File: config.mk
export PLATFORM = ihp-sg13g2
export DESIGN_NAME = spi_flash_arbiter
export DESIGN_NICKNAME = d
export VERILOG_FILES = /design/src/rtl/cpld_pkg.sv /design/src/rtl/sync_2ff.sv /design/src/rtl/spi_flash_arbiter.sv
export SDC_FILE = /design/constraint.sdc
export NUM_CORES = 1
export LEC_CHECK = 0
export BUFFER_PORTS_ARGS = -buffer_cell sg13g2_buf_2
export CELL_PAD_IN_SITES_DETAIL_PLACEMENT = 1
export CELL_PAD_IN_SITES_GLOBAL_PLACEMENT = 2
export CORE_MARGIN = 24
export CORE_UTILIZATION = 39
export CTS_CLUSTER_DIAMETER = 40
export DETAILED_ROUTE_END_ITERATION = 16
export PLACE_DENSITY_LB_ADDON = 0.3
export SLEW_MARGIN = 20
export SYNTH_ARGS = -nofsm -noshare
export SYNTH_HDL_FRONTEND = slang
export SYNTH_HIERARCHICAL = 1
export SYNTH_SLANG_ARGS = --single-unit
File: constraint.sdc
create_clock -name sysclk -period 1.5 [get_ports sysclk]
set_input_delay 0.15 -clock sysclk [delete_from_list [all_inputs] [get_ports sysclk]]
set_output_delay 0.15 -clock sysclk [all_outputs]
set_load 0.02 [all_outputs]
File: src/rtl/cpld_pkg.sv
// rtl/cpld_pkg.sv - shared state encoding, owner codes and default constants for the flash arbiter
package cpld_pkg;

   typedef enum logic [2:0] {
      ST_IDLE      = 3'd0,
      ST_GRANT_DSP = 3'd1,
      ST_GRANT_CPU = 3'd2,
      ST_LOCKOUT   = 3'd3,
      ST_GUARD     = 3'd4
   } state_t;

   localparam logic [1:0] OWNER_NONE = 2'b00;
   localparam logic [1:0] OWNER_DSP  = 2'b01;
   localparam logic [1:0] OWNER_CPU  = 2'b10;
   localparam logic [1:0] OWNER_LOCK = 2'b11;

   localparam int unsigned DEF_GUARD_CYCLES   = 4;
   localparam int unsigned DEF_TIMEOUT_CYCLES = 65535;

   function automatic logic [1:0] owner_of(input state_t s);
      case (s)
         ST_GRANT_DSP: owner_of = OWNER_DSP;
         ST_GRANT_CPU: owner_of = OWNER_CPU;
         ST_LOCKOUT:   owner_of = OWNER_LOCK;
         default:      owner_of = OWNER_NONE;
      endcase
   endfunction

endpackage

File: src/rtl/sync_2ff.sv
// rtl/sync_2ff.sv - two-flop synchronizer for an active-low chip select, resets to inactive (1)
module sync_2ff (
   input  logic clk,
   input  logic reset,
   input  logic d,
   output logic q
);

   logic meta_q, meta_d;
   logic sync_q, sync_d;

   always_comb begin
      meta_d = d;
      sync_d = meta_q;
   end

   always_ff @(posedge clk) begin
      if (reset) begin
         meta_q <= 1'b1;
         sync_q <= 1'b1;
      end else begin
         meta_q <= meta_d;
         sync_q <= sync_d;
      end
   end

   assign q = sync_q;

endmodule

File: src/rtl/spi_flash_arbiter.sv
// rtl/spi_flash_arbiter.sv - arbitrates one serial flash between a DSP and a CPU SPI master
module spi_flash_arbiter
   import cpld_pkg::*;
#(
   parameter int unsigned GUARD_CYCLES   = DEF_GUARD_CYCLES,
   parameter int unsigned TIMEOUT_CYCLES = DEF_TIMEOUT_CYCLES
) (
   input  logic       sysclk,
   input  logic       reset,
   input  logic       dsp_cs_INV,
   input  logic       dsp_clk,
   input  logic       dsp_mosi,
   input  logic       cpu_cs_INV,
   input  logic       cpu_clk,
   input  logic       cpu_mosi,
   input  logic       flash_miso,
   output logic       flash_clk,
   output logic       flash_mosi,
   output logic       flash_cs_INV,
   output logic       dsp_miso,
   output logic       cpu_miso,
   output logic [1:0] owner,
   output logic       timeout_flag
);

   logic dsp_cs_s, cpu_cs_s;
   logic dsp_req, cpu_req;

   sync_2ff u_sync_dsp (.clk(sysclk), .reset(reset), .d(dsp_cs_INV), .q(dsp_cs_s));
   sync_2ff u_sync_cpu (.clk(sysclk), .reset(reset), .d(cpu_cs_INV), .q(cpu_cs_s));

   assign dsp_req = ~dsp_cs_s;
   assign cpu_req = ~cpu_cs_s;

   state_t      state_q, state_d;
   logic [15:0] grant_cnt_q, grant_cnt_d;
   logic [15:0] guard_cnt_q, guard_cnt_d;
   logic        last_cpu_q, last_cpu_d;
   logic        timeout_flag_q, timeout_flag_d;
   logic        grant_expired, guard_done, locked_released;

   always_comb begin
      state_d        = state_q;
      grant_cnt_d    = (grant_cnt_q == 16'hFFFF) ? grant_cnt_q : grant_cnt_q + 16'd1;
      guard_cnt_d    = guard_cnt_q;
      last_cpu_d     = last_cpu_q;
      timeout_flag_d = timeout_flag_q;

      grant_expired   = (32'(grant_cnt_q) + 32'd1) >= TIMEOUT_CYCLES;
      guard_done      = (32'(guard_cnt_q) + 32'd1) >= GUARD_CYCLES;
      locked_released = last_cpu_q ? ~cpu_req : ~dsp_req;

      case (state_q)
         ST_IDLE: begin
            grant_cnt_d = '0;
            guard_cnt_d = '0;
            // On a tie, the requester that did not own the bus last wins.
            if (dsp_req && (!cpu_req || last_cpu_q)) begin
               state_d    = ST_GRANT_DSP;
               last_cpu_d = 1'b0;
            end else if (cpu_req) begin
               state_d    = ST_GRANT_CPU;
               last_cpu_d = 1'b1;
            end
         end
         ST_GRANT_DSP, ST_GRANT_CPU: begin
            if ((state_q == ST_GRANT_DSP) ? ~dsp_req : ~cpu_req) begin
               state_d     = ST_GUARD;
               guard_cnt_d = '0;
            end else if (grant_expired) begin
               state_d        = ST_LOCKOUT;
               timeout_flag_d = 1'b1;
            end
         end
         ST_LOCKOUT: begin
            if (locked_released) begin
               state_d     = ST_GUARD;
               guard_cnt_d = '0;
            end
         end
         ST_GUARD: begin
            guard_cnt_d = guard_cnt_q + 16'd1;
            if (guard_done) begin
               state_d = ST_IDLE;
            end
         end
         default: state_d = ST_IDLE;
      endcase
   end

   always_ff @(posedge sysclk) begin
      if (reset) begin
         state_q        <= ST_IDLE;
         grant_cnt_q    <= '0;
         guard_cnt_q    <= '0;
         last_cpu_q     <= 1'b1;
         timeout_flag_q <= 1'b0;
      end else begin
         state_q        <= state_d;
         grant_cnt_q    <= grant_cnt_d;
         guard_cnt_q    <= guard_cnt_d;
         last_cpu_q     <= last_cpu_d;
         timeout_flag_q <= timeout_flag_d;
      end
   end

   // Data path is purely combinational from the registered state: SCK/MOSI/MISO never see a sysclk flop.
   always_comb begin
      flash_clk    = 1'b0;
      flash_mosi   = 1'b0;
      flash_cs_INV = 1'b1;
      dsp_miso     = 1'b0;
      cpu_miso     = 1'b0;
      case (state_q)
         ST_GRANT_DSP: begin
            flash_clk    = dsp_clk;
            flash_mosi   = dsp_mosi;
            flash_cs_INV = dsp_cs_INV;
            dsp_miso     = flash_miso;
         end
         ST_GRANT_CPU: begin
            flash_clk    = cpu_clk;
            flash_mosi   = cpu_mosi;
            flash_cs_INV = cpu_cs_INV;
            cpu_miso     = flash_miso;
         end
         default: ;
      endcase
   end

   assign owner        = owner_of(state_q);
   assign timeout_flag = timeout_flag_q;

endmodule

==> out/qor.yml, run 1 <==
status: "complete, no violations"
crit_arrival_ns: 1.17
synth-seq-area-share: 0.4711
setup-tns-final_ns: 0
rsz0062_at_grt: "no"
path_clk_slew_ns: 0.05
cts-root-buf: "buf_4"
power_density_mw_per_mm2: 518.8
grt_usage: 0.04871
p_clk_frac: 0.196
yosys_warnings: 5
cts_resized: 0
nets: 366
antenna_found_initial: 0
post-route-min-period_ns: 1.317
hold_depth: 2
tapCellCount: 0
grt_max_degree: 9
hp-class: "input pin to register"
max-slew-margin-rel: 0.8323
setup_violations: 0
slew_violations: 0
drive_above_1_share: 0.08011
ctsHoldBuffers: 0
max_freq_mhz: 759.1
peakVddDrop_uv: 3283
tightest_slew_ns: 0.4206
wire_per_inst_um: 22.12
critPathMaxFanout: 8
clockBufferDepth: 2
r2r_slack_ns: 0.21
reg2reg_depth: 5
cts_tree: "built"
r2r-end: "state_q[1]"
grt_pass1_wl_um: 13300
syn_area_mm2: 0.004264
switchingPower_mw: 0.6147
area_delta_synth_final_pct: 15.11
io_pins: 17
die_h_um: 152.6
drv_fanout: 0
ant_nets: 0
power.leakage_nw: 335.3
netSwitchingFraction: 0.2414
insertedDiodeCount: 0
syn_area_per_cell_um2: 14.96
final_cell_mix: "dfrbpq_1, tiehi, a21oi_1"
core_area_mm2: 0.01063
h-tree-depth: 3
yosys_register_bits: 41
ys_top_cells_by_area: "dfrbpq_1, a21oi_1, nor2_1"
cts_buffers: 9
drcViolationCount: 0
postCtsSetupRepairBufs: 0
cap_violations: 0
worst_ep_required_time_ns: 1.35
hold_start: "reset"
finalCritPeriodShare: 0.8783
combPwrFrac: 0.185
numClockSinks: 41
timing.rr.start: "grant_cnt_q[7]"
yosysUniqueCellTypes: 28
drtIter0Drc: 127
place.gp.congestion: 0.4599
num_vias: 2094
die_width_um: 152.6
finalHoldViolations: 0
port_buffers: 16
worst_hold_path.endpoint: "timeout_flag"
vias_per_cell: 5.785
grt_pass1_vias: 2235
fp-row-count: 27
internal-power_mw: 1.931
end_kind: "output pin"
clock_latency_ns: 0.23
seq_power_share: 0.618
synth.top_cell.area_share: 0.4711
drt_first_pass_iters: 4
dieArea_mm2: 0.02327
totalWireLength_um: 8006
overflow: 0
yosysTopAreaCell: "dfrbpq_1"
post-route-util: 0.4617
crit_type: "register to output pin"
start_util: 0.4011
netlist_instances: 285
finClkSkew_ns: 0.006567
dp_hpwl_um: 6137
start_kind: "register"
[worst max-delay path, stage by stage (launching register included)]
cell and delay (ns):
dfrbpq_1 0.24, buf_1 0.17, inv_1 0.15, nand2_1 0.11
o21ai_1 0.10, nand2_1 0.06, buf_2 0.10
[worst max-delay path by stage]
| stage | from | to | depth (start not counted) |
|---|---|---|---|
| 2_1_floorplan | grant_cnt_q[7] | state_q[1] | 5 |
| 3_3_place_gp | grant_cnt_q[7] | state_q[1] | 5 |
| 3_5_place_dp | grant_cnt_q[7] | state_q[1] | 5 |
| 4_1_cts | state_q[1] | flash_cs_INV | 6 |
| 5_1_grt | state_q[1] | flash_cs_INV | 6 |
| 6_report | state_q[1] | flash_cs_INV | 6 |
[registers in the layout, summed over array words and instances (netlist names)]
register and flops:
u_sync_cpu/meta_q 1, u_sync_cpu/q 1, state_q 3, grant_cnt_q 16, u_sync_dsp/meta_q 1, guard_cnt_q 16, u_sync_dsp/q 1, timeout_flag 1
last_cpu_q 1
[cell usage after synthesis]
cell type  instances
a21oi_1           35
nand4_1           10
nand2_1           21
mux2_1             3
nand2b_1           5
buf_2              4
inv_1             16
buf_4              1
xnor2_1            9
nor4_2             1
and2_1             8
buf_1              8
and4_1             4
nor3_1            16
tiehi              3
or4_1              2
and3_1             3
nor4_1             9
or2_1              5
a22oi_1            4
buf_8              1
a221oi_1           2
dfrbpq_1          41
nand3_1           10
nor2_1            34
nor2b_1            5
nand3b_1           4
o21ai_1           21
[power by group through the flow]
stage	Sequential, mW	Clock [mW]	Combinational [mW]
after floorplan	1.57	0	0.337
after global placement	1.59	0	0.466
after detailed placement	1.59	0	0.473
after CTS	1.57	0.531	0.474
after global routing	1.58	0.573	0.535
final	1.57	0.500	0.471
[cells by family after synthesis]
kind of cell | Yosys count | share of synthesized area
AOI/OAI and AO/OA | 62 | 0.1361
xor gates and xnor gates | 9 | 0.03064
buffers and inverters | 30 | 0.05149
DFF | 41 | 0.4711
muxes | 3 | 0.01277
other | 3 | 0.005107
and+or+nand+nor | 137 | 0.2928
[per-stage QoR]
| step | hold WS, ns | area [um^2] | cells | setup WS [ns] | power (mW) |
|---|---|---|---|---|---|
| after floorplan | 0.2552 | 4540 | 323 | 0.3483 | 1.912 |
| after global placement | 0.2763 | 4739 | 346 | 0.2348 | 2.059 |
| after detailed placement | 0.2723 | 4739 | 346 | 0.2117 | 2.068 |
| after CTS | 0.06780 | 4908 | 362 | 0.1709 | 2.579 |
| after global routing | 0.05414 | 4908 | 362 | 0.05424 | 2.688 |
| final | 0.08156 | 4908 | 362 | 0.1826 | 2.546 |
[cell type report]
class	count	area (um^2)
clock buffers	9	130.6
clock inverters	7	38.10
multi-input cells	211	2014
fillers	792	5723
flip-flops and latches	41	2009
inverters	16	87.09
tie cells	41	297.6
repair buffers	37	332.0
[layer usage]
layer	vias to the layer above	GRT usage	part of all wire	wire length (um)
Metal1	1136	-	-	-
Metal2	940	0.1319	0.59	4740
Metal3	18	0.07022	0.40	3208
Metal4	0	0	0.0070	56
Metal5	-	0	0	0
Power figures use the tool's default switching activity.
==> inputs of run 2 (changes only) <==
- CAP_MARGIN: not set -> 20
- MAX_ROUTING_LAYER: not set -> Metal4
==> run 2 against run 1 <==
Largest cell class unchanged. Register-to-register slack about the same. Worst hold slack worse by 0.0065 ns. Combinational power about the same. Highest routed layer unchanged. Die area unchanged. Critical path depth unchanged. First-iteration DRC count down 16%. Non-clock buffer count unchanged.
==> out/qor.yml, run 2 (synthesis gave the netlist of run 1 again) <==
status: "complete, no violations"  # unchanged
place.gp.congestion: 0.5644  # was 0.4599
cts_resized: 0  # unchanged
peakVddDrop_uv: 3271  # was 3283 uV
hp-class: "input pin to register"  # unchanged
crit_arrival_ns: 1.17  # about the same
die_h_um: 152.6  # unchanged
internal-power_mw: 1.931  # about the same
worst_ep_required_time_ns: 1.35  # about the same
max_freq_mhz: 757.0  # was 759.1 MHz
regArea_mm2: 0.002009  # unchanged
setup_ws_ns: 0.1790  # was 0.1826 ns
netSwitchingFraction: 0.2424  # was 0.2414
place_ws_ns: 0.2117  # unchanged
nets: 366  # unchanged
cts_buffers: 9  # unchanged
num_vias: 2072  # was 2094
setup_violations: 0  # unchanged
area_delta_synth_final_pct: 15.11  # unchanged
critPathMaxFanout: 8  # unchanged
grt_pass1_vias: 2249  # was 2235
port_buffers: 16  # unchanged
wire_per_inst_um: 22.20  # was 22.12 um
routed-wl-metal4_um: 99  # was 56 um
grt_max_degree: 9  # unchanged
crit_type: "register to output pin"  # unchanged
clock_latency_ns: 0.23  # about the same
rsz0062_at_grt: "no"  # unchanged
multi_input_area_mm2: 0.002014  # unchanged
grt_pass1_wl_um: 13320  # was 13300 um
final_cell_mix: "dfrbpq_1, tiehi, a21oi_1"  # unchanged
dp_hpwl_um: 6137  # unchanged
dieArea_mm2: 0.02327  # unchanged
io_pins: 17  # unchanged
drt_first_pass_iters: 4  # unchanged
tapCellCount: 0  # unchanged
grt_usage: 0.06762  # was 0.04871
path_clk_slew_ns: 0.05  # about the same
start_kind: "register"  # unchanged
numClockSinks: 41  # unchanged
dp_cells: 346  # unchanged
totalWireLength_um: 8038  # was 8006 um
p_clk_frac: 0.197  # was 0.196
ant_nets: 0  # unchanged
start_util: 0.4011  # unchanged
post-route-min-period_ns: 1.321  # was 1.317 ns
insertedDiodeCount: 0  # unchanged
vias_per_cell: 5.724  # was 5.785
final_cells: 362  # unchanged
core_area_mm2: 0.01063  # unchanged
ctsHoldBuffers: 0  # unchanged
finClkSkew_ns: 0.007074  # was 0.006567 ns
dr_wl_metal3_um: 3243  # was 3208 um
post-route-util: 0.4617  # unchanged
max-slew-margin-rel: 0.8319  # was 0.8323
combPwrFrac: 0.185  # about the same
switchingPower_mw: 0.6179  # was 0.6147 mW
drtIter0Drc: 107  # was 127
cts_tree: "built"  # unchanged
cts-root-buf: "buf_4"  # unchanged
fp-row-count: 27  # unchanged
tightest_slew_ns: 0.4216  # was 0.4206 ns
drcViolationCount: 0  # unchanged
drive_above_1_share: 0.08011  # unchanged
wl_metal2_um: 4696  # was 4740 um
antenna_found_initial: 0  # unchanged
finalHoldViolations: 0  # unchanged
drv_fanout: 0  # unchanged
cap_violations: 0  # unchanged
postCtsSetupRepairBufs: 0  # unchanged
whs_ns: 0.07504  # was 0.08156 ns
power.leakage_nw: 335.3  # unchanged
finalCritPeriodShare: 0.8807  # was 0.8783
h-tree-depth: 3  # unchanged
clockBufferDepth: 2  # unchanged
seq_power_share: 0.618  # about the same
overflow: 0  # unchanged
reg_top3: "grant_cnt_q x16, guard_cnt_q x16, state_q x3"  # unchanged
die_width_um: 152.6  # unchanged
end_kind: "output pin"  # unchanged
slew_violations: 0  # unchanged
power_density_mw_per_mm2: 519.4  # was 518.8 mW/mm^2
fillers: 792  # unchanged
setup-tns-final_ns: 0  # unchanged
==> run 2: cell counts in the layout (fill, tap and decap cells not counted) <==
Identical to the previous run, type by type.
==> run 2: worst paths after layout <==
check	from	end	slack [ns]	cells after the start
setup / recovery	state_q[1]	flash_cs_INV	0.18	6
hold / removal	reset	timeout_flag	0.08	2
setup reg to reg	grant_cnt_q[7]	state_q[1]	0.21	5
hold reg to reg	u_sync_cpu/meta_q	u_sync_cpu/q	0.28	1
==> run 2: metal layers <==
metal | vias up | part of all wire | GRT usage
Metal5 | - | 0 | -
Metal4 | 0 | 0.012 | 0
Metal3 | 20 | 0.40 | 0.06992
Metal2 | 916 | 0.58 | 0.1323
Metal1 | 1136 | - | -
==> run 2: per-stage QoR <==
step | power (mW) | cell area, um^2
6_report | 2.549 | 4908
3_5_place_dp | 2.068 | 4739
3_3_place_gp | 2.059 | 4739
2_1_floorplan | 1.912 | 4540
4_1_cts | 2.579 | 4908
5_1_grt | 2.689 | 4908
==> run 2: final cells by class <==
cell class                 count  share of cell area
multi-input combinational    211              0.4104
sequential                    41              0.4092
timing repair buffer          37             0.06765
tie                           41             0.06063
clock buffer                   9             0.02662
inverter                      16             0.01774
clock inverter                 7            0.007763
==> run 2: critical path, cell delays in order (launching register included) <==
cell and delay, ns:
dfrbpq_1 0.24, buf_1 0.17, inv_1 0.15, nand2_1 0.11, o21ai_1 0.10, nand2_1 0.06
buf_2 0.10
==> run 2: power by group through the flow <==
stage                     combinational (mW)  sequential [mW]  clock, mW
final                                  0.471             1.58      0.503
after global routing                   0.536             1.58      0.573
after CTS                              0.474             1.57      0.531
after detailed placement               0.473             1.59          0
after global placement                 0.466             1.59          0
after floorplan                        0.337             1.57          0
==> inputs of run 3 (changes only) <==
- BUFFER_PORTS_ARGS: -buffer_cell sg13g2_buf_2 -> not set
- CORE_UTILIZATION: 39 -> 40
- DONT_BUFFER_PORTS: not set -> 1
- clock period: 1.5 -> 1.27 ns (I/O delays scaled with it)
==> run 3 against run 2 <==
Critical path depth up 1. Utilization increased by 3.1 points. Sequential cell count unchanged. Global-route usage increased by 0.19 points. Clock skew decreased by 0.0018 ns. Clock power is 18% higher. Non-clock buffer count increased by 3. Count of clock-buffer cells in the layout is the same.
==> out/qor.yml, run 3 (synthesis gave the netlist of run 1 again) <==
internal-power_mw: 2.273  # was 1.931 mW
port_buffers: 0  # was 16
drive_above_1_share: 0.06849  # was 0.08011
cap_violations: 0  # unchanged
setup-tns-final_ns: 0  # unchanged
finalHoldViolations: 0  # unchanged
finalCritPeriodShare: 0.9502
insertedDiodeCount: 0  # unchanged
slew_violations: 0  # unchanged
fillers: 733  # was 792
crit_arrival_ns: 1.31  # was 1.17 ns
switchingPower_mw: 0.7365  # was 0.6179 mW
netSwitchingFraction: 0.2447  # was 0.2424
die_h_um: 151.2  # was 152.6 um
start_util: 0.4204  # was 0.4011
path_cells: "inv_1 -> and4_1 -> a221oi_1 -> buf_8 -> buf_2 -> o21ai_1 -> a21oi_1"  # was buf_1 -> inv_1 -> nand2_1 -> o21ai_1 -> nand2_1 -> buf_2
grt_pass1_vias: 2258  # was 2249
dp_hpwl_um: 5946  # was 6137 um
cp_slowest_stage_delay_ns: 0.29  # was 0.24 ns
status: "complete, no violations"  # unchanged
drtIter0Drc: 120  # was 107
setup_ws_ns: 0.06327  # was 0.1790 ns
p_total_mw: 3.009  # was 2.549 mW
fp-row-count: 26  # was 27
cts_tree: "built"  # unchanged
wire_per_inst_um: 22.70  # was 22.20 um
tightest_slew_ns: 0.3109  # was 0.4216 ns
io_pins: 17  # unchanged
core_area_mm2: 0.01014  # was 0.01063 mm^2
nets: 369  # was 366
drcViolationCount: 0  # unchanged
final_cell_mix: "dfrbpq_1, tiehi, a21oi_1"  # unchanged
drv_fanout: 0  # unchanged
numClockSinks: 41  # unchanged
num_vias: 2144  # was 2072
vias_per_cell: 5.874  # was 5.724
end_kind: "register"  # was output pin
h-tree-depth: 3  # unchanged
grt_max_degree: 17  # was 9
finClkSkew_ns: 0.005298  # was 0.007074 ns
hp-class: "input pin to register"  # unchanged
dieArea_mm2: 0.02288  # was 0.02327 mm^2
clockBufferDepth: 2  # unchanged
start_kind: "register"  # unchanged
tapCellCount: 0  # unchanged
reg_top3: "grant_cnt_q x16, guard_cnt_q x16, state_q x3"  # unchanged
slowest_stage: "dfrbpq_1"  # unchanged
critPathMaxFanout: 8  # unchanged
worst_ep_required_time_ns: 1.37  # was 1.35 ns
crit_type: "register to register"  # was register to output pin
max_freq_mhz: 828.7
cts_buffers: 9  # unchanged
post-route-min-period_ns: 1.207
area_delta_synth_final_pct: 17.19  # was 15.11%
combPwrFrac: 0.183  # was 0.185
place_ws_ns: 0.03065  # was 0.2117 ns
post-route-util: 0.4927  # was 0.4617
p_clk_frac: 0.197  # about the same
ant_nets: 0  # unchanged
rsz0062_at_grt: "yes"  # was no
power_density_mw_per_mm2: 602.2  # was 519.4 mW/mm^2
setup_violations: 0  # unchanged
place.gp.congestion: 0.5441  # was 0.5644
power.leakage_nw: 302.1  # was 335.3 nW
overflow: 0  # unchanged
antenna_found_initial: 0  # unchanged
totalWireLength_um: 8284  # was 8038 um
path_clk_slew_ns: 0.05  # about the same
max-slew-margin-rel: 0.8760  # was 0.8319
die_width_um: 151.2  # was 152.6 um
clock_latency_ns: 0.23  # about the same
peakVddDrop_uv: 7954  # was 3271 uV
cts-root-buf: "buf_4"  # unchanged
seq_power_share: 0.620  # was 0.618
drt_first_pass_iters: 4  # unchanged
grt_usage: 0.06951  # was 0.06762
grt_pass1_wl_um: 13520  # was 13320 um
==> run 3: cell count changes in the layout (fill, tap and decap cells not counted), sizes merged <==
cell / delta
dlygate4sd3: +6
buf: -3
==> run 3: path summary, 6_finish.rpt <==
path,to,cells past startpoint,slack (ns),startpoint
max,guard_cnt_q[8],7,0.06,state_q[2]
min,guard_cnt_q[9],2,0.03,reset
max reg2reg,guard_cnt_q[8],7,0.06,state_q[2]
min reg2reg,u_sync_cpu/q,1,0.29,u_sync_cpu/meta_q
==> run 3: timing repair <==
| action | CTS | global route |
|---|---|---|
| setup buffers | 0 | 2 |
| hold endpoints to repair | 18 | 4 |
| endpoints found under the setup margin | 0 | 9 |
| gates resized for setup | 0 | 6 |
| hold buffers | 5 | 1 |
==> run 3: layer usage <==
| metal | wire [um] | GRT usage | up-vias |
|---|---|---|---|
| Metal2 | 4647 | 0.1280 | 967 |
| Metal1 | - | - | 1143 |
| Metal5 | 0 | - | - |
| Metal3 | 3494 | 0.07802 | 34 |
| Metal4 | 142 | 0 | 0 |
==> run 3: worst max-delay path: cells and delay by family, from the launching register on <==
family | cells | cell delay (ns)
AOI/OAI and AO/OA | 3 | 0.30
buffers and inverters | 3 | 0.36
DFF | 1 | 0.29
and+or+nand+nor | 1 | 0.11
==> run 3: metrics by stage <==
| step | hold WS [ns] | instance area (um^2) | cells |
|---|---|---|---|
| after floorplan | 0.2322 | 4540 | 323 |
| final | 0.03057 | 4997 | 365 |
| after detailed placement | 0.2038 | 4650 | 338 |
| after CTS | 0.003391 | 4901 | 359 |
| after global placement | 0.2023 | 4650 | 338 |
| after global routing | 0.01478 | 4997 | 365 |
==> run 3: final cells by class <==
class                   count  area, um^2  area share
flip-flops and latches     41        2009      0.4020
repair buffers             40       391.9     0.07843
multi-input cells         211        2043      0.4089
clock buffers               9       130.6     0.02614
tie cells                  41       297.6     0.05955
inverters                  16       87.09     0.01743
clock inverters             7       38.10    0.007625
==> run 3: power groups by stage <==
| stage | clock network [mW] | registers (mW) | logic (mW) |
|---|---|---|---|
| 2_1_floorplan | 0 | 1.86 | 0.398 |
| 3_3_place_gp | 0 | 1.88 | 0.504 |
| 3_5_place_dp | 0 | 1.88 | 0.512 |
| 4_1_cts | 0.622 | 1.86 | 0.529 |
| 5_1_grt | 0.679 | 1.87 | 0.620 |
| 6_report | 0.593 | 1.86 | 0.552 |
